**src/rtl/instr_prefetch_pkg.sv**
```systemverilog
// Shared types and default widths for the instruction prefetch stage.
package instr_prefetch_pkg;

    localparam int unsigned PF_ADDR_W = 16;
    localparam int unsigned PF_DATA_W = 32;

    // Memory-side request tracker states.
    typedef enum logic [1:0] {
        IDLE = 2'd0,  // no request outstanding
        BUSY = 2'd1,  // request outstanding, data is wanted
        DROP = 2'd2   // request outstanding, data will be discarded
    } pf_state_e;

endpackage

```
**src/rtl/instr_prefetch_fifo.sv**
```systemverilog
// Circular word store for the prefetch queue: push at tail, pop at head,
// combinational peek of the two oldest entries, and a one-cycle clear.
module prefetch_fifo
    import instr_prefetch_pkg::*;
#(
    parameter int unsigned DEPTH  = 4,
    parameter int unsigned DATA_W = PF_DATA_W,
    localparam int unsigned PTR_W = $clog2(DEPTH),
    localparam int unsigned CNT_W = $clog2(DEPTH + 1)
)(
    input  logic              clock,
    input  logic              reset,
    input  logic              push_i,
    input  logic [DATA_W-1:0] data_i,
    input  logic              pop_i,
    input  logic              clear_i,
    output logic [DATA_W-1:0] peek0_o,
    output logic [DATA_W-1:0] peek1_o,
    output logic [CNT_W-1:0]  count_o,
    output logic [CNT_W-1:0]  count_next_o
);

    logic [DATA_W-1:0] mem_q [DEPTH];
    logic [PTR_W-1:0]  rd_ptr_q, rd_ptr_d;
    logic [PTR_W-1:0]  wr_ptr_q, wr_ptr_d;
    logic [PTR_W-1:0]  rd_ptr_p1;
    logic [CNT_W-1:0]  count_q, count_d;
    logic              push_ok, pop_ok;

    // Pointer/occupancy update; a push is accepted when not full or when a pop frees a slot.
    always_comb begin
        pop_ok   = pop_i && (count_q != '0);
        push_ok  = push_i && ((count_q != CNT_W'(DEPTH)) || pop_ok);
        rd_ptr_d = rd_ptr_q;
        wr_ptr_d = wr_ptr_q;
        count_d  = count_q;
        if (clear_i) begin
            rd_ptr_d = '0;
            wr_ptr_d = '0;
            count_d  = '0;
        end else begin
            if (pop_ok) begin
                rd_ptr_d = rd_ptr_q + PTR_W'(1);
            end
            if (push_ok) begin
                wr_ptr_d = wr_ptr_q + PTR_W'(1);
            end
            case ({push_ok, pop_ok})
                2'b10:   count_d = count_q + CNT_W'(1);
                2'b01:   count_d = count_q - CNT_W'(1);
                default: count_d = count_q;
            endcase
        end
    end

    // Control registers: pointers and occupancy.
    always_ff @(posedge clock or posedge reset) begin
        if (reset) begin
            rd_ptr_q <= '0;
            wr_ptr_q <= '0;
            count_q  <= '0;
        end else begin
            rd_ptr_q <= rd_ptr_d;
            wr_ptr_q <= wr_ptr_d;
            count_q  <= count_d;
        end
    end

    // Word storage; never reset, validity is tracked by the occupancy count.
    always_ff @(posedge clock) begin
        if (push_ok && !clear_i) begin
            mem_q[wr_ptr_q] <= data_i;
        end
    end

    assign rd_ptr_p1    = rd_ptr_q + PTR_W'(1);
    assign peek0_o      = mem_q[rd_ptr_q];
    assign peek1_o      = mem_q[rd_ptr_p1];
    assign count_o      = count_q;
    assign count_next_o = count_d;

endmodule

```
**src/rtl/instr_prefetch.sv**
```systemverilog
// Instruction prefetch stage in front of the core. Fetches sequential words
// from a variable-latency memory (req/ack, one outstanding request) into a
// small queue and serves the core's instrAddr with a zero-latency hit path.
// Any non-sequential instrAddr flushes the queue and refetches.
// Optional: define INSTR_PREFETCH_PERF_EN to add redirectCount/stallCount.
module instr_prefetch
    import instr_prefetch_pkg::*;
#(
    parameter int unsigned       DEPTH      = 4,
    parameter int unsigned       ADDR_W     = PF_ADDR_W,
    parameter int unsigned       DATA_W     = PF_DATA_W,
    parameter logic [ADDR_W-1:0] RESET_ADDR = '0
)(
    input  logic              clock,
    input  logic              reset,
    input  logic [ADDR_W-1:0] instrAddr,
    output logic [DATA_W-1:0] instruction,
    output logic              instrValid,
    output logic              memReq,
    output logic [ADDR_W-1:0] memAddr,
    input  logic              memAck,
    input  logic [DATA_W-1:0] memData
`ifdef INSTR_PREFETCH_PERF_EN
    ,
    output logic [15:0]       redirectCount,
    output logic [15:0]       stallCount
`endif
);

    localparam int unsigned CNT_W = $clog2(DEPTH + 1);

    pf_state_e         fsm_q, fsm_d;
    logic [ADDR_W-1:0] headAddr_q, headAddr_d;
    logic [ADDR_W-1:0] memAddr_q, memAddr_d;
    logic              memReq_q, memReq_d;

    logic [CNT_W-1:0]  count, count_next;
    logic [DATA_W-1:0] peek0, peek1;
    logic [ADDR_W-1:0] head_plus1;
    logic [ADDR_W-1:0] fetch_next;
    logic              hit0, hit1;
    logic              is_seq, is_wait, redirect;
    logic              push, pop;
    logic              room_next;

    prefetch_fifo #(
        .DEPTH  (DEPTH),
        .DATA_W (DATA_W)
    ) u_fifo (
        .clock        (clock),
        .reset        (reset),
        .push_i       (push),
        .data_i       (memData),
        .pop_i        (pop),
        .clear_i      (redirect),
        .peek0_o      (peek0),
        .peek1_o      (peek1),
        .count_o      (count),
        .count_next_o (count_next)
    );

    // Lookup and per-cycle classification of the core's address against the queue head.
    always_comb begin
        head_plus1  = headAddr_q + ADDR_W'(1);
        hit0        = (count != '0) && (instrAddr == headAddr_q);
        hit1        = (count >= CNT_W'(2)) && (instrAddr == head_plus1);
        instrValid  = hit0 || hit1;
        instruction = hit0 ? peek0 : peek1;
        is_seq      = (count != '0) && (instrAddr == head_plus1);
        is_wait     = (instrAddr == headAddr_q);
        redirect    = !is_seq && !is_wait;
        pop         = is_seq;
        push        = (fsm_q == BUSY) && memAck && !redirect;
        headAddr_d  = redirect ? instrAddr : (pop ? head_plus1 : headAddr_q);
        // headAddr+count is the next word not yet fetched, after this edge's push/pop/flush.
        fetch_next  = headAddr_d + ADDR_W'(count_next);
        room_next   = count_next < CNT_W'(DEPTH);
    end

    // Request tracker: issue while there is room, keep one request outstanding,
    // and discard data of a request that a redirect has made stale.
    always_comb begin
        fsm_d     = fsm_q;
        memReq_d  = memReq_q;
        memAddr_d = memAddr_q;
        case (fsm_q)
            IDLE: begin
                // Late acks from an abandoned request land here and are ignored.
                if (room_next) begin
                    fsm_d     = BUSY;
                    memReq_d  = 1'b1;
                    memAddr_d = fetch_next;
                end
            end
            BUSY: begin
                if (redirect) begin
                    if (memAck) begin
                        // Stale word dropped; restart at the new target immediately.
                        memAddr_d = fetch_next;
                    end else begin
                        // Address must stay stable until the memory answers.
                        fsm_d = DROP;
                    end
                end else if (memAck) begin
                    if (room_next) begin
                        memAddr_d = fetch_next;
                    end else begin
                        fsm_d    = IDLE;
                        memReq_d = 1'b0;
                    end
                end
            end
            DROP: begin
                // Queue is empty here, so fetch_next is the latest redirect target.
                if (memAck) begin
                    fsm_d     = BUSY;
                    memAddr_d = fetch_next;
                end
            end
            default: begin
                fsm_d    = IDLE;
                memReq_d = 1'b0;
            end
        endcase
    end

    // State, head address and registered memory request.
    always_ff @(posedge clock or posedge reset) begin
        if (reset) begin
            fsm_q      <= IDLE;
            headAddr_q <= RESET_ADDR;
            memReq_q   <= 1'b0;
            memAddr_q  <= '0;
        end else begin
            fsm_q      <= fsm_d;
            headAddr_q <= headAddr_d;
            memReq_q   <= memReq_d;
            memAddr_q  <= memAddr_d;
        end
    end

    assign memReq  = memReq_q;
    assign memAddr = memAddr_q;

`ifdef INSTR_PREFETCH_PERF_EN
    logic [15:0] redirectCount_q, redirectCount_d;
    logic [15:0] stallCount_q, stallCount_d;

    function automatic logic [15:0] sat_inc16(input logic [15:0] v);
        return (v == 16'hFFFF) ? v : v + 16'd1;
    endfunction

    // Saturating event counters.
    always_comb begin
        redirectCount_d = redirect ? sat_inc16(redirectCount_q) : redirectCount_q;
        stallCount_d    = instrValid ? stallCount_q : sat_inc16(stallCount_q);
    end

    // Counter registers.
    always_ff @(posedge clock or posedge reset) begin
        if (reset) begin
            redirectCount_q <= '0;
            stallCount_q    <= '0;
        end else begin
            redirectCount_q <= redirectCount_d;
            stallCount_q    <= stallCount_d;
        end
    end

    assign redirectCount = redirectCount_q;
    assign stallCount    = stallCount_q;
`endif

endmodule

```
**config.mk**
```make
export PLATFORM = asap7
export DESIGN_NAME = instr_prefetch
export DESIGN_NICKNAME = d
export VERILOG_FILES = /design/src/rtl/instr_prefetch_pkg.sv /design/src/rtl/instr_prefetch_fifo.sv /design/src/rtl/instr_prefetch.sv
export SDC_FILE = /design/constraint.sdc
export NUM_CORES = 1
export LEC_CHECK = 0
export ABC_AREA = 1
export BUFFER_PORTS_ARGS = -buffer_cell BUFx4_ASAP7_75t_R
export CORE_UTILIZATION = 53
export CORNER = TC
export CTS_CLUSTER_SIZE = 12
export DETAILED_ROUTE_END_ITERATION = 12
export PLACE_DENSITY = 0.71
export SYNTH_ARGS = -nofsm -noshare
export SYNTH_HDL_FRONTEND = slang
export SYNTH_SLANG_ARGS = --single-unit
export TNS_END_PERCENT = 100
```
**constraint.sdc**
```tcl
# times in ps, capacitances in fF
create_clock -name clock -period 1273 [get_ports clock]
set_input_delay 190.95 -clock clock [delete_from_list [all_inputs] [get_ports clock]]
set_output_delay 190.95 -clock clock [all_outputs]
set_load 2 [all_outputs]
```
**asap7_excerpts/config.mk**
```make
# From asap7/config.mk (excerpt)
# The design's config.mk overrides what is set with ?=.
export DONT_USE_CELLS          = *x1p*_ASAP7* *xp*_ASAP7*
export DONT_USE_CELLS          += SDF* ICG*
export IO_PLACER_H             ?= M4
export IO_PLACER_V             ?= M5
export MIN_ROUTING_LAYER       ?= M2
export MIN_CLK_ROUTING_LAYER   ?= M4
export MAX_ROUTING_LAYER       ?= M7
```
**asap7_excerpts/tech.lef**
```lef
# From asap7/lef/asap7_tech_1x_201209.lef (excerpt)
LAYER M2
  TYPE ROUTING ;
  DIRECTION HORIZONTAL ;
  WIDTH 0.018 ;
  PITCH 0.045 0.036 ;
END M2
LAYER M3
  TYPE ROUTING ;
  DIRECTION VERTICAL ;
  PITCH 0.036 ;
  WIDTH 0.018 ;
END M3
LAYER M4
  TYPE ROUTING ;
  DIRECTION HORIZONTAL ;
  PITCH 0.048 ;
  WIDTH 0.024 ;
END M4
LAYER M5
  TYPE ROUTING ;
  DIRECTION VERTICAL ;
  PITCH 0.048 ;
  WIDTH 0.024 ;
END M5
LAYER M6
  TYPE ROUTING ;
  DIRECTION HORIZONTAL ;
  PITCH 0.064 ;
  WIDTH 0.032 ;
END M6
LAYER M7
  TYPE ROUTING ;
  DIRECTION VERTICAL ;
  PITCH 0.064 ;
  WIDTH 0.032 ;
  TYPE ROUTING ;
  DIRECTION VERTICAL ;
END M7
# From asap7/lef/asap7sc7p5t_28_R_1x_220121a.lef (excerpt)
SITE asap7sc7p5t
  CLASS CORE ;
  SIZE 0.054 BY 0.270 ;
END asap7sc7p5t
```
**asap7_excerpts/setRC.tcl**
```tcl
# From asap7/setRC.tcl (excerpt)
# Resistance in kohm and capacitance in fF, per um of wire. Final timing uses extracted values instead.
set_layer_rc -layer M2 -resistance 4.62311E-02 -capacitance 1.84542E-01
set_layer_rc -layer M3 -resistance 3.63251E-02 -capacitance 1.53955E-01
set_layer_rc -layer M4 -resistance 2.03083E-02 -capacitance 1.89434E-01
set_layer_rc -layer M5 -resistance 1.93005E-02 -capacitance 1.71593E-01
set_layer_rc -layer M6 -resistance 1.18619E-02 -capacitance 1.76146E-01
set_layer_rc -layer M7 -resistance 1.25311E-02 -capacitance 1.47030E-01
set_wire_rc -signal -resistance 3.23151E-02 -capacitance 1.73323E-01
set_wire_rc -clock -resistance 5.13971E-02 -capacitance 1.44549E-01
```
**asap7_excerpts/cells.lib**
```liberty
/* Excerpt of the cell library that the flow read, with its values unchanged. It holds, for a
   selection of cell families, the type with the most total area after synthesis of run 1. Some
   cells of the worst setup path after synthesis of run 1 are included. Delay tables are given for
   some arcs of that path. Of an arc's conditions, only those that set its delay on the path are
   kept. The other tables are samples, cut to their first index points. All files have the units and
   conditions of the first. Other cells, attributes and tables are omitted. */
/* asap7/lib/NLDM/asap7sc7p5t_AO_RVT_TT_nldm_211120.lib.gz */
library (asap7sc7p5t_AO_RVT_TT_nldm_211120) {
  delay_model : table_lookup;
  capacitive_load_unit (1,ff);
  leakage_power_unit : "1pW";
  time_unit : "1ps";
  voltage_unit : "1V";
  input_threshold_pct_fall : 50;
  input_threshold_pct_rise : 50;
  nom_temperature : 25;
  nom_voltage : 0.7;
  output_threshold_pct_fall : 50;
  output_threshold_pct_rise : 50;
  slew_lower_threshold_pct_fall : 10;
  slew_lower_threshold_pct_rise : 10;
  slew_upper_threshold_pct_fall : 90;
  slew_upper_threshold_pct_rise : 90;
  operating_conditions (PVT_0P7V_25C) {
    process : 1;
    temperature : 25;
    voltage : 0.7;
  }
  power_lut_template (power_template_7x7_x1) {
    variable_1 : input_transition_time;
    variable_2 : total_output_net_capacitance;
  }
  cell (AO21x1_ASAP7_75t_R) {
    area : 0.08748;
    leakage_power () {
      value : 121.333;
    }
    pin (Y) {
      direction : output;
      function : "(A1 * A2) + (B)";
      internal_power () {
        related_pin : "B";
        when : "(!A1 * !A2)";
        rise_power (power_template_7x7_x1) {
          index_1 ("5, 10");
          index_2 ("0.72, 1.44, 2.88");
          values ( \
            "0.101072, 0.105126, 0.108445", \
            "0.096912, 0.100737, 0.104178" \
          );
        }
      }
    }
    pin (A1) {
      direction : input;
      capacitance : 0.556025;
      rise_capacitance : 0.556025;
      fall_capacitance : 0.547479;
    }
    pin (A2) {
      direction : input;
      capacitance : 0.57002;
      rise_capacitance : 0.57002;
      fall_capacitance : 0.56961;
    }
    pin (B) {
      direction : input;
      capacitance : 0.570737;
      rise_capacitance : 0.56451;
      fall_capacitance : 0.570737;
    }
  }
}
/* asap7/lib/NLDM/asap7sc7p5t_OA_RVT_TT_nldm_211120.lib.gz */
library (asap7sc7p5t_OA_RVT_TT_nldm_211120) {
  cell (OA21x2_ASAP7_75t_R) {
    area : 0.10206;
    leakage_power () {
      value : 177.822;
    }
    pin (Y) {
      direction : output;
      function : "(A1 * B) + (A2 * B)";
    }
    pin (A1) {
      direction : input;
      capacitance : 0.554684;
      rise_capacitance : 0.547145;
      fall_capacitance : 0.554684;
    }
    pin (A2) {
      direction : input;
      capacitance : 0.584891;
      rise_capacitance : 0.583924;
      fall_capacitance : 0.584891;
    }
    pin (B) {
      direction : input;
      capacitance : 0.572654;
      rise_capacitance : 0.572654;
      fall_capacitance : 0.565111;
    }
  }
}
/* asap7/lib/NLDM/asap7sc7p5t_SEQ_RVT_TT_nldm_220123.lib */
library (asap7sc7p5t_SEQ_RVT_TT_nldm_220123) {
  power_lut_template (passive_power_template_7x1) {
    variable_1 : input_transition_time;
  }
  cell (DFFHQNx1_ASAP7_75t_R) {
    area : 0.2916;
    leakage_power () {
      value : 229.737;
    }
    pin (QN) {
      direction : output;
      function : "IQN";
    }
    pin (CLK) {
      direction : input;
      capacitance : 0.474736;
      rise_capacitance : 0.474467;
      fall_capacitance : 0.474736;
      internal_power () {
        when : "(!D * !QN)";
        fall_power (passive_power_template_7x1) {
          index_1 ("5, 10");
          values ( \
            "0.573837, 0.570405" \
          );
        }
      }
    }
    pin (D) {
      direction : input;
      capacitance : 0.558822;
      rise_capacitance : 0.558822;
      fall_capacitance : 0.555706;
    }
    ff (IQN,IQNN) {
      clocked_on : "CLK";
      next_state : "!D";
    }
  }
}
/* asap7/lib/NLDM/asap7sc7p5t_SIMPLE_RVT_TT_nldm_211120.lib.gz */
library (asap7sc7p5t_SIMPLE_RVT_TT_nldm_211120) {
  lu_table_template (delay_template_7x7_x1) {
    variable_1 : input_net_transition;
    variable_2 : total_output_net_capacitance;
  }
  cell (FAx1_ASAP7_75t_R) {
    area : 0.20412;
    pin (CON) {
      direction : output;
      function : "(!A * !B) + (!A * !CI) + (!B * !CI)";
      timing () {
        related_pin : "CI";
        timing_sense : negative_unate;
        timing_type : combinational;
        when : "(!A * B)";
        cell_rise (delay_template_7x7_x1) {
          index_1 ("5, 10, 20, 40, 80, 160, 320");
          index_2 ("0.72, 1.44, 2.88, 5.76, 11.52, 23.04, 46.08");
          values ( \
            "18.5292, 24.3588, 35.7799, 58.4032, 103.493, 193.529, 373.62", \
            "20.0723, 25.8776, 37.3081, 60.1437, 105.255, 195.299, 375.353", \
            "23.0903, 28.9828, 40.3977, 63.193, 108.287, 198.24, 378.392", \
            "29.4827, 35.5839, 47.0042, 69.6555, 114.823, 204.723, 384.704", \
            "38.4409, 46.6601, 60.2238, 83.0802, 127.573, 217.715, 398.184", \
            "50.8361, 61.5532, 79.7082, 108.747, 155.583, 244.996, 424.536", \
            "67.4513, 81.5754, 105.874, 144.815, 205.82, 300.854, 479.231" \
          );
        }
      }
    }
    pin (SN) {
      direction : output;
      function : "(A * B * !CI) + (A * !B * CI) + (!A * B * CI) + (!A * !B * !CI)";
    }
    pin (A) {
      direction : input;
      capacitance : 1.82696;
      rise_capacitance : 1.82329;
      fall_capacitance : 1.82696;
    }
    pin (B) {
      direction : input;
      capacitance : 1.99671;
      rise_capacitance : 1.99586;
      fall_capacitance : 1.99671;
    }
    pin (CI) {
      direction : input;
      capacitance : 1.49446;
      rise_capacitance : 1.4923;
      fall_capacitance : 1.49446;
    }
  }
  cell (NAND2x1_ASAP7_75t_R) {
    area : 0.08748;
    leakage_power () {
      value : 91.2355;
    }
    pin (Y) {
      direction : output;
      function : "(!A) + (!B)";
    }
    pin (A) {
      direction : input;
      capacitance : 0.990183;
      rise_capacitance : 0.990183;
      fall_capacitance : 0.953971;
    }
    pin (B) {
      direction : input;
      capacitance : 0.990331;
      rise_capacitance : 0.988843;
      fall_capacitance : 0.990331;
    }
  }
  cell (NOR2x1_ASAP7_75t_R) {
    area : 0.08748;
    leakage_power () {
      value : 82.0628;
    }
    pin (Y) {
      direction : output;
      function : "(!A * !B)";
      timing () {
        related_pin : "B";
        timing_sense : negative_unate;
        timing_type : combinational;
        cell_rise (delay_template_7x7_x1) {
          index_1 ("5, 10, 20, 40, 80, 160, 320");
          index_2 ("0.72, 1.44, 2.88, 5.76, 11.52, 23.04, 46.08");
          values ( \
            "8.21993, 11.1629, 16.8677, 28.0452, 50.4656, 95.2178, 184.709", \
            "9.71345, 12.7294, 18.3724, 29.6078, 52.0548, 96.8005, 186.4", \
            "12.2779, 15.8252, 21.623, 32.8967, 55.2697, 99.886, 189.438", \
            "15.6756, 20.4139, 27.8606, 39.4473, 61.8779, 106.531, 195.971", \
            "19.9003, 26.358, 36.3008, 51.8688, 75.5422, 120.47, 208.914", \
            "25.2662, 33.8815, 47.4124, 68.0857, 99.8104, 147.629, 237.408", \
            "31.9081, 43.0836, 61.2083, 89.1961, 132.093, 195.567, 292.277" \
          );
        }
      }
    }
    pin (A) {
      direction : input;
      capacitance : 1.00136;
      rise_capacitance : 0.963743;
      fall_capacitance : 1.00136;
    }
    pin (B) {
      direction : input;
      capacitance : 1.01718;
      rise_capacitance : 1.01718;
      fall_capacitance : 1.01471;
    }
  }
  cell (XOR2x2_ASAP7_75t_R) {
    area : 0.16038;
    pin (Y) {
      direction : output;
      function : "(A * !B) + (!A * B)";
      timing () {
        related_pin : "B";
        timing_sense : negative_unate;
        timing_type : combinational;
        when : "A";
        cell_rise (delay_template_7x7_x1) {
          index_1 ("5, 10, 20, 40, 80, 160, 320");
          index_2 ("1.44, 2.88, 5.76, 11.52, 23.04, 46.08, 92.16");
          values ( \
            "32.5345, 36.3248, 42.84, 54.7157, 77.7193, 123.356, 214.509", \
            "34.2749, 38.0655, 44.5554, 56.4433, 79.4343, 125.095, 216.234", \
            "37.7394, 41.5295, 48.0387, 59.902, 82.9035, 128.555, 219.702", \
            "43.6157, 47.4716, 53.9766, 65.8144, 88.7999, 134.452, 225.6", \
            "52.0016, 55.7896, 62.2897, 74.1808, 97.1982, 142.854, 233.986", \
            "63.9462, 67.7605, 74.2719, 86.1931, 109.219, 154.952, 246.014", \
            "81.2097, 85.0174, 91.5746, 103.507, 126.559, 172.199, 263.328" \
          );
        }
      }
    }
    pin (A) {
      direction : input;
      capacitance : 0.920837;
      rise_capacitance : 0.839147;
      fall_capacitance : 0.920837;
    }
    pin (B) {
      direction : input;
      capacitance : 0.972031;
      rise_capacitance : 0.972031;
      fall_capacitance : 0.964337;
    }
  }
}
```
[Cells and area after synthesis of run 1, for the excerpt's cell types]
Cells by type
  DFFHQNx1: number 128, area of all instances 37.325 um^2
  AO21x1: number 276, area of all instances 24.144 um^2
  NOR2x1: number 203, area of all instances 17.758 um^2
  OA21x2: number 90, area of all instances 9.185 um^2
  NAND2x1: number 92, area of all instances 8.048 um^2
  XOR2x2: number 30, area of all instances 4.811 um^2
  FAx1: number 2, area of all instances 0.408 um^2
  types not in the excerpt (31): number 555, area of all instances 63.102 um^2
  total: number 1376, area of all instances 164.783 um^2

[Slew, load and delay along the worst setup path after synthesis of run 1]
No wires, ideal clock.
Launch
  path type: in2reg
  arrival at the input port: 191.0 ps
Arcs
  BUFx2: arc A -> Y, edges fall -> fall, input transition 0.0 ps, load 4.81 fF, cell delay 23.3 ps
  XOR2x2: arc B -> Y, edges fall -> rise, input transition 20.6 ps, load 3.96 fF, cell delay 44.1 ps
  INVx1: arc A -> Y, edges rise -> fall, input transition 23.5 ps, load 2.37 fF, cell delay 17.6 ps
  AOI21x1: arc B -> Y, edges fall -> rise, input transition 20.8 ps, load 2.08 fF, cell delay 20.6 ps
  NOR2x1: arc A -> Y, edges rise -> fall, input transition 29.4 ps, load 1.01 fF, cell delay 17.1 ps
  NOR2x1: arc B -> Y, edges fall -> rise, input transition 17.0 ps, load 0.99 fF, cell delay 12.8 ps
  NAND2x1: arc B -> Y, edges rise -> fall, input transition 15.5 ps, load 1.31 fF, cell delay 11.4 ps
  NOR3x1: arc A -> Y, edges fall -> rise, input transition 13.4 ps, load 2.58 fF, cell delay 19.1 ps
  NAND3x2: arc B -> Y, edges rise -> fall, input transition 30.4 ps, load 2.75 fF, cell delay 15.8 ps
  FAx1: arc CI -> CON, edges fall -> rise, input transition 18.6 ps, load 1.94 fF, cell delay 32.5 ps
  XNOR2x2: arc A -> Y, edges rise -> fall, input transition 61.2 ps, load 0.95 fF, cell delay 45.4 ps
  OAI21x1: arc A2 -> Y, edges fall -> rise, input transition 10.9 ps, load 2.09 fF, cell delay 17.3 ps
  AOI21x1: arc A1 -> Y, edges rise -> fall, input transition 31.9 ps, load 1.20 fF, cell delay 16.5 ps
  BUFx6f: arc A -> Y, edges fall -> fall, input transition 18.4 ps, load 9.40 fF, cell delay 25.3 ps
  NAND2x2: arc B -> Y, edges fall -> rise, input transition 15.4 ps, load 6.62 fF, cell delay 22.9 ps
  OAI21x1: arc B -> Y, edges rise -> fall, input transition 35.8 ps, load 3.95 fF, cell delay 27.2 ps
  NAND3x1: arc A -> Y, edges fall -> rise, input transition 34.2 ps, load 1.46 fF, cell delay 22.4 ps
  XOR2x2: arc A -> Y, edges rise -> fall, input transition 25.9 ps, load 1.92 fF, cell delay 32.7 ps
  AOI21x1: arc A2 -> Y, edges fall -> rise, input transition 13.6 ps, load 0.96 fF, cell delay 13.5 ps
  NOR2x1: arc A -> Y, edges rise -> fall, input transition 17.3 ps, load 0.96 fF, cell delay 13.7 ps
  AOI21x1: arc A2 -> Y, edges fall -> rise, input transition 13.9 ps, load 0.56 fF, cell delay 11.9 ps
End of the path
  arrival time: 654.3 ps
  data required time: 1247.9 ps
  slack: 593.6 ps

==> impl_metrics.ini, run 1 <==
[route]
wl_um = 3317
wl_m2_um = 1312
drt_iter0_drc = 259
via_count = 11870
vias_per_cell = 7.398
wl_m4_um = 239
drc = 0
routedWlPerCell_um = 2.068
firstDrtPassIters = 4
m3WireLength_um = 1677
ant_nets = 0

[clock_network]
insertion_delay_ps = 88
post_cts.repair.setup_buffers = 0
tritoncts = built
numCtsBuffers = 17
cts_root_buf = BUFx4
path_clk_slew_ps = 18
holdBufCountCts = 0
cts_buffer_depth = 2
cts.sinks = 170
cts_resized = 0
cts.htree.levels = 4

[timing]
clock_skew_ps = 6.769
finalHoldViolations = 0
finalCriticalPeriod_ps = 832.9
slew-limit-headroom = 0.3174
fmax_mhz = 1201
rsz0062_at_grt = false
setup_viol = 0
finalCritPeriodShare = 0.6543
drv_slew = 0
fin_setup_tns_ps = 0
tightest_slew_ps = 218.4

[logic_synthesis]
synthTopCellsByArea = DFFHQNx1 23%, AO21x1 15%, NOR2x1 11%
netlist.area_leader.share = 0.2265
synth_flop_cell = DFFHQNx1
synth_warnings = 1
yosys.area.top_type = DFFHQNx1
netlist_area_sq_um = 164.8
synth.avg_cell_area_sq_um = 0.1198
async_reset_ff_frac = 0.2471
ys_types = 38
synth_seq_cells = 170
synth-seq-area-share = 0.3231
syn_inst = 1376

[final_layout]
syn2layout_area_growth_pct = 10.65
drive_above_1_share = 0.2232
nets = 1514
diodes = 0

[pwr]
ir_worst_vdd_v = 0.001314
leakage_nw = 169.1
powerDensity_nw_per_um2 = 2573
finalPower_mw = 0.4692

[grt]
grt_pass1_vias = 10910
grt-ovfl-total = 0
grt_pass1_wl_um = 5259
grt_max_degree = 82
track_usage = 0.1044

[critical_path]
r2r_setup_slack_ps = 587
critPathMaxFanout = 41
crit_start = instrAddr[10]
reg2reg_to = memAddr[2]$_DFFE_PP0P_
cp-start-kind = primary input
r2r-start = headAddr_q[0]$_DFF_PP0_
setup.worst_path.class = in -> out
arrival_ps = 642
critPathRequiredTime_ps = 1082
worst_setup_path_end_kind = primary output
reg2reg_depth = 19

[floorplanning]
start_util = 0.5334
pin_count = 101
coreArea_sq_um = 309.0
die_h_um = 19.63
dieWidth_um = 19.63
dieArea_sq_um = 385.4
rows = 65

[min_path]
min-delay-start = memAddr[2]$_DFFE_PP0P_
hp-class = reg -> reg
min_path_cells = 1
whs_endpoint = memAddr[2]$_DFFE_PP0P_

[placement]
dp_hpwl_um = 2250
port_buffers = 100
place.gp.congestion = 0.5673

[run_status]
status = completed

[flow_run]
drv_cap = 0
logic make-up (layout without fill, tap and decap cells):
| group | after synthesis | in the layout | synth area share |
|---|---|---|---|
| AOI/OAI and AO/OA | 518 | 518 | 0.3155 |
| and+or+nand+nor | 423 | 423 | 0.2463 |
| buffers and inverters | 226 | 283 | 0.07715 |
| DFF | 170 | 170 | 0.3231 |
| xor gates and xnor gates | 36 | 36 | 0.03513 |
| adders and majority gates | 2 | 2 | 0.002477 |
| other | 1 | 42 | 0.0002654 |
stage by stage:
stage	setup slack (ps)	hold slack, ps	instance area (sq um)	util	std cells
finish	440.1	56.86	182.3	0.5902	1604
CTS	442.7	57.04	182.3	0.5902	1604
floorplan	593.6	54.82	166.6	-	1417
detailed placement	442.5	57.51	175.1	0.5666	1572
global route	418.9	58.13	182.3	0.5902	1604
global placement	450.9	57.05	175.1	0.5666	1572
worst max-delay path, cell delays in order:
cell and delay (ps):
BUFx4 28, XOR2x2 46, AND4x1 32, AND5x1 42, NAND2x1 20, NOR2x1 14, BUFx3 64, INVx1 96
OA21x2 42, AO21x1 22, BUFx4 27
Yosys cell counts (all sizes together) (30+ instances only):
library cell	number
AND3	33
AO21	276
AOI21	50
BUF	86
DFFASRHQN	42
DFFHQN	128
INV	140
NAND2	98
NOR2	208
OA21	90
OAI21	44
XOR2	30
state kept, by name, summed over array words and instances (netlist names):
signal           count
u_fifo.count_o       3
memReq               1
u_fifo.rd_ptr_q      2
u_fifo.wr_ptr_q      2
u_fifo.mem_q       128
fsm_q                2
memAddr             16
headAddr_q          16
per-layer routing:
metal / track usage / share of wire
M2: 0.2397 / 0.40
M6: 0 / 0
M4: 0.02130 / 0.072
M7: 0 / 0
M3: 0.2192 / 0.51
M5: 0.02555 / 0.027
power by group:
group | switching (mW) | internal (mW) | total [mW]
Clock | 0.0706 | 0.0780 | 0.149
Combinational | 0.0781 | 0.0683 | 0.147
Sequential | 0.00700 | 0.167 | 0.174
how the worst max path moves through the flow:
stage | end | slack (ps) | depth (start not counted)
2_1_floorplan | memAddr[13]$_DFFE_PP0P_ | 594 | 21
3_3_place_gp | instruction[13] | 451 | 11
3_5_place_dp | instruction[13] | 443 | 11
4_1_cts | instruction[13] | 443 | 11
5_1_grt | instruction[13] | 419 | 11
6_report | instruction[13] | 440 | 11
cell usage in the layout, fill, tap and decap left out, types with 44 or more instances in the layout:
| master | n |
|---|---|
| INVx1 | 134 |
| BUFx4 | 101 |
| OA21x2 | 90 |
| AO21x1 | 276 |
| DFFHQNx1 | 128 |
| AOI21x1 | 50 |
| OAI21x1 | 44 |
| NAND2x1 | 92 |
| NOR2x1 | 203 |
area by class of cell:
type / count / area [sq um]
Fill cell: 1712 / 126.6
Clock inverter: 12 / 2.960
Tap cell: 130 / 3.791
Inverter: 140 / 6.240
Timing Repair Buffer: 111 / 11.17
Tie cell: 42 / 1.837
Multi-Input combinational cell: 979 / 98.78
Sequential cell: 170 / 53.25
Clock buffer: 20 / 4.316
Power figures use the tool's default switching activity.
==> inputs of run 2 (changes only) <==
clock period = 780 ps   (was 1273 ps; I/O delays follow)
==> run 2 against run 1 <==
- final cell count is 0.37% higher
- core utilization hardly changed
- setup slack worse by 310 ps
- total power is 63% higher
- via count hardly changed
- cell area hardly changed
- worst hold slack worse by 17 ps
- clock skew is 0.25 ps lower
- combinational power is 63% higher
- first-iteration DRC count is 10% lower
- global-route usage is 0.14 points higher
- critical endpoint is now memAddr[13]$_DFFE_PP0P_
- largest cell class unchanged
- largest power group unchanged
==> impl_metrics.ini, run 2 (synthesis results as in run 1) <==
[run_status]
status = completed

[floorplanning]
pin_count = 101
dieArea_sq_um = 385.4
die_h_um = 19.63
coreArea_sq_um = 309.0
rows = 65
start_util = 0.5334
dieWidth_um = 19.63

[final_layout]
multi_input_comb_area_sq_um = 98.78
fillCellCount = 1695
top_register = u_fifo.mem_q
final_cell_mix = 276 x AO21x1, 203 x NOR2x1, 134 x INVx1
drive_above_1_share = 0.2264
nets = 1520
seqCellArea_sq_um = 53.25
final_common_cell = AO21x1
diodes = 0
largest_register_ffs = 128
syn2layout_area_growth_pct = 10.67

[pwr]
powerDensity_nw_per_um2 = 4185
finalPower_mw = 0.7633
ir_worst_vdd_v = 0.001756
leakage_nw = 170.5

[critical_path]
crit_start = headAddr_q[3]$_DFF_PP0_
arrival_ps = 711
setup.worst_path.class = reg -> reg
r2r_setup_slack_ps = 133
reg2reg_depth = 20
worstSetupEndpoint = memAddr[13]$_DFFE_PP0P_
critPathMaxFanout = 10
reg2reg_to = memAddr[13]$_DFFE_PP0P_
r2r-start = headAddr_q[3]$_DFF_PP0_
critPathRequiredTime_ps = 844
worst_setup_path_end_kind = register
cp-start-kind = register

[placement]
port_buffers = 100
place.gp.congestion = 0.5470
dp_hpwl_um = 2227

[clock_network]
tritoncts = built
holdBufCountCts = 0
insertion_delay_ps = 87
numCtsBuffers = 17
cts_resized = 0
cts.sinks = 170
cts_buffer_depth = 2
post_cts.repair.setup_buffers = 0
cts.htree.levels = 4
path_clk_slew_ps = 19
cts_root_buf = BUFx4

[timing]
slew-limit-headroom = 0.09498
clock_skew_ps = 6.521
fmax_mhz = 1546
fin_setup_tns_ps = 0
tightest_slew_ps = 289.6
finalCriticalPeriod_ps = 647.0
finalCritPeriodShare = 0.8294
setup_viol = 0
finalHoldViolations = 0
drv_slew = 0
rsz0062_at_grt = false

[min_path]
hp-class = in -> reg
min_path_cells = 1

[grt]
grt-ovfl-total = 0
grt_max_degree = 82
grt_pass1_vias = 10910
grt_pass1_wl_um = 5297
track_usage = 0.1058

[route]
drc = 0
drt_iter0_drc = 232
firstDrtPassIters = 4
wl_um = 3330
via_count = 11880
vias_per_cell = 7.377
routedWlPerCell_um = 2.068
ant_nets = 0

[flow_run]
drv_cap = 0
## run 2: cell type report
class	count	share of cell area
clock buffer	20	0.02295
clock inverter	12	0.01359
inverter	140	0.03422
multi-input combinational	979	0.5417
sequential	170	0.2920
tap	130	0.02079
tie	42	0.01007
timing repair buffer	117	0.06476
## run 2: per-stage QoR
step	worst slack (ps)	hold WS [ps]	cells	util	cell area [sq um]
floorplan	174.6	54.82	1417	-	166.6
global placement	116.5	56.85	1578	0.5687	175.7
detailed placement	108.7	57.25	1578	0.5687	175.7
CTS	137.4	35.95	1610	0.5903	182.4
global route	100.3	33.11	1610	0.5903	182.4
finish	133.0	39.89	1610	0.5903	182.4
## run 2: worst min path at each step
stage          slack [ps]                    from                        to
3_5_place_dp           57  memAddr[2]$_DFFE_PP0P_    memAddr[2]$_DFFE_PP0P_
5_1_grt                33           instrAddr[15]  headAddr_q[15]$_DFF_PP0_
6_report               40           instrAddr[15]  headAddr_q[15]$_DFF_PP0_
4_1_cts                36           instrAddr[15]  headAddr_q[15]$_DFF_PP0_
2_1_floorplan          55  memAddr[2]$_DFFE_PP0P_    memAddr[2]$_DFFE_PP0P_
3_3_place_gp           57  memAddr[2]$_DFFE_PP0P_    memAddr[2]$_DFFE_PP0P_
## run 2: worst max-delay path, cell delays in order, from the launching register on
cell         delay (ps)
DFFASRHQNx1          76
NOR2x1               42
NAND2x2              33
NOR3x1               30
AOI21x1              23
INVx1                18
NAND2x1              17
NAND3x1              13
NOR2x1               22
NAND3x2              16
FAx1                 34
XNOR2x2              46
OAI21x1              18
AOI21x1              47
NAND2x2              45
OAI21x1              33
NAND3x1              25
XOR2x2               33
AOI21x1              14
NOR2x1               16
AOI21x1              14
## run 2: metal layers
metal  routed length [um]  share of wire  up-vias  track usage
M1                      -              -     4744            -
M5                     85          0.026        0      0.02586
M2                   1311           0.39     6567       0.2388
M3                   1715           0.52      496       0.2253
M4                    217          0.065       70      0.02161
M7                      0              0        -            0
M6                      0              0        0            0
## run 2: report_power, final
group / switching, mW / total, mW / internal (mW)
clock network: 0.116 / 0.240 / 0.124
logic: 0.128 / 0.239 / 0.111
registers: 0.0116 / 0.284 / 0.273
==> inputs of run 3 (changes only) <==
ABC_AREA = 0   (was 1)
clock period = 620 ps   (was 780 ps; I/O delays follow)
==> run 3 against run 2 <==
- clock skew is 0.71 ps lower
- critical path depth down 4
- core utilization up 1.0 points
- via count down 8.3%
- synthesized area shrank 8.4%
- synthesized cell count down 10%
- total power down 3.0%
- clock-buffer cell count is the same
- setup slack got worse by 120 ps
- flip-flop and latch count unchanged
- sequential power grew 24%
- highest routed layer unchanged
==> impl_metrics.ini, run 3 <==
[grt]
grt-ovfl-total = 0
grt_max_degree = 195
track_usage = 0.09927
grt_pass1_wl_um = 4683
grt_pass1_vias = 9834

[clock_network]
insertion_delay_ps = 86
cts.sinks = 170
cts_root_buf = BUFx4
tritoncts = built
cts_buffer_depth = 2
path_clk_slew_ps = 17
numCtsBuffers = 17
cts.htree.levels = 4

[logic_synthesis]
synth.most_common_cell = AO21x1
async_reset_ff_frac = 0.2471
yosys.area.top_type = DFFHQNx1
synth_warnings = 1
synth_seq_cells = 170
synth-seq-area-share = 0.3527
netlist.area_leader.share = 0.2472
synth_common_cells = 190 x AO21x1, 142 x NAND2x1, 133 x NOR2x1
synthTopCellsByArea = DFFHQNx1 25%, AO21x1 11%, DFFASRHQNx1 11%
synth.avg_cell_area_sq_um = 0.1225
ys_types = 40
synth_flop_cell = DFFHQNx1
syn_inst = 1232
netlist_area_sq_um = 151.0

[pwr]
powerDensity_nw_per_um2 = 4372
leakage_nw = 169.8
finalPower_mw = 0.7402
ir_worst_vdd_v = 0.002090

[flow_run]
drv_cap = 0

[route]
ant_nets = 0
via_count = 10900
drt_iter0_drc = 233
drc = 0
wl_m4_um = 219
wl_m2_um = 1109
routedWlPerCell_um = 1.958
firstDrtPassIters = 4
vias_per_cell = 7.342
wl_um = 2906
m3WireLength_um = 1503

[final_layout]
final_common_cell = AO21x1
nets = 1402
drive_above_1_share = 0.3081
top_register = u_fifo.mem_q
diodes = 0
syn2layout_area_growth_pct = 12.16
stdcell_area_sq_um = 169.3
largest_register_ffs = 128
final_cells = 1484
postLayoutCoreUtil = 0.6003
final_cell_mix = 190 x AO21x1, 142 x NAND2x1, 133 x NOR2x1

[floorplanning]
die_h_um = 18.88
coreArea_sq_um = 282.0
rows = 62
dieWidth_um = 18.88
start_util = 0.5353
pin_count = 101
dieArea_sq_um = 356.3

[critical_path]
setup.worst_path.class = reg -> reg
arrival_ps = 671
critPathRequiredTime_ps = 685
worst_setup_path_end_kind = register
critPathMaxFanout = 4
cp-start-kind = register

[timing]
rsz0062_at_grt = false
finalCritPeriodShare = 0.9780
finalCriticalPeriod_ps = 606.3
worst_slack_ps = 13.67
clock_skew_ps = 5.815
whs_ps = 17.61
setup_viol = 0
fmax_mhz = 1649
drv_slew = 0
fin_setup_tns_ps = 0
slew-limit-headroom = 0.08537
finalHoldViolations = 0
tightest_slew_ps = 292.7

[placement]
dp_slack_ps = 9.358
port_buffers = 100
dp_hpwl_um = 1926
dpl_cell_area_sq_um = 164.4
place.gp.congestion = 0.5220
dp.cells = 1451

[run_status]
status = completed

[min_path]
hp-class = in -> reg
==> run 3: changes by cell type after synthesis, moves of 37 or more <==
cell	delta
NAND2x1	+50
NOR2x1	-70
AOI21x1	-42
AO21x1	-86
OA211x2	+90
OAI21x1	-37
==> run 3: worst max-delay path, cell delays in order, from the launching register on <==
cell and delay [ps]:
DFFASRHQNx1 68, OR3x1 40, OR5x1 51, XOR2x2 36, AND4x1 35, NAND2x1 14, OR3x1 38, FAx1 56
AND2x2 32, AO21x1 21, AND2x2 23, FAx1 30, INVx1 20, OA21x2 30, OA211x2 37, XOR2x2 34
OA21x2 20
==> run 3: cells by family after synthesis <==
kind of cell / after synthesis / synth area share
AOI/OAI and AO/OA: 395 / 0.2749
xor gates and xnor gates: 33 / 0.03535
adders and majority gates: 5 / 0.005312
buffers and inverters: 210 / 0.08055
DFF: 170 / 0.3527
other: 1 / 0.0002897
and+or+nand+nor: 418 / 0.2509
==> run 3: where the power goes <==
| part | leakage [nW] | switching [mW] | internal (mW) | total [mW] |
|---|---|---|---|---|
| Combinational | 129 | 0.0632 | 0.0712 | 0.134 |
| Clock | 6.41 | 0.124 | 0.129 | 0.253 |
| Sequential | 34.6 | 0.0165 | 0.336 | 0.353 |
==> run 3: layer usage <==
| layer | GRT usage | vias to the layer above | part of all wire |
|---|---|---|---|
| M3 | 0.2132 | 504 | 0.52 |
| M1 | - | 4385 | - |
| M4 | 0.02190 | 73 | 0.075 |
| M2 | 0.2209 | 5934 | 0.38 |
| M5 | 0.02485 | 0 | 0.025 |
| M6 | 0 | 0 | 0 |
| M7 | 0 | - | 0 |
==> run 3: path summary, 6_finish.rpt <==
kind | from | end | slack (ps) | cells past startpoint
min in group asynchronous | reset | fsm_q[0]$_DFFE_PP0P_ | 53 | 3
max reg2reg | headAddr_q[9]$_DFF_PP0_ | memAddr[15]$_DFFE_PP0P_ | 14 | 16
max in group asynchronous | reset | headAddr_q[7]$_DFF_PP0_ | 521 | 3
max | headAddr_q[9]$_DFF_PP0_ | memAddr[15]$_DFFE_PP0P_ | 14 | 16
min reg2reg | u_fifo.mem_q[2][5]$_DFFE_PP_ | u_fifo.mem_q[2][5]$_DFFE_PP_ | 68 | 2
min | instrAddr[15] | headAddr_q[15]$_DFF_PP0_ | 18 | 1
==> run 3: cell type report <==
cell class	count	area, sq um
Clock inverter	10	0.8456
Clock buffer	20	3.718
Tap cell	124	3.616
Multi-Input combinational cell	851	85.63
Inverter	116	5.176
Sequential cell	170	53.25
Timing Repair Buffer	151	15.25
Fill cell	1564	112.7
Tie cell	42	1.837
==> run 3: repair_timing <==
item	CTS	global route
setup endpoints to repair	0	15
gates resized for setup	0	2
setup buffers	0	3
hold buffers	0	0
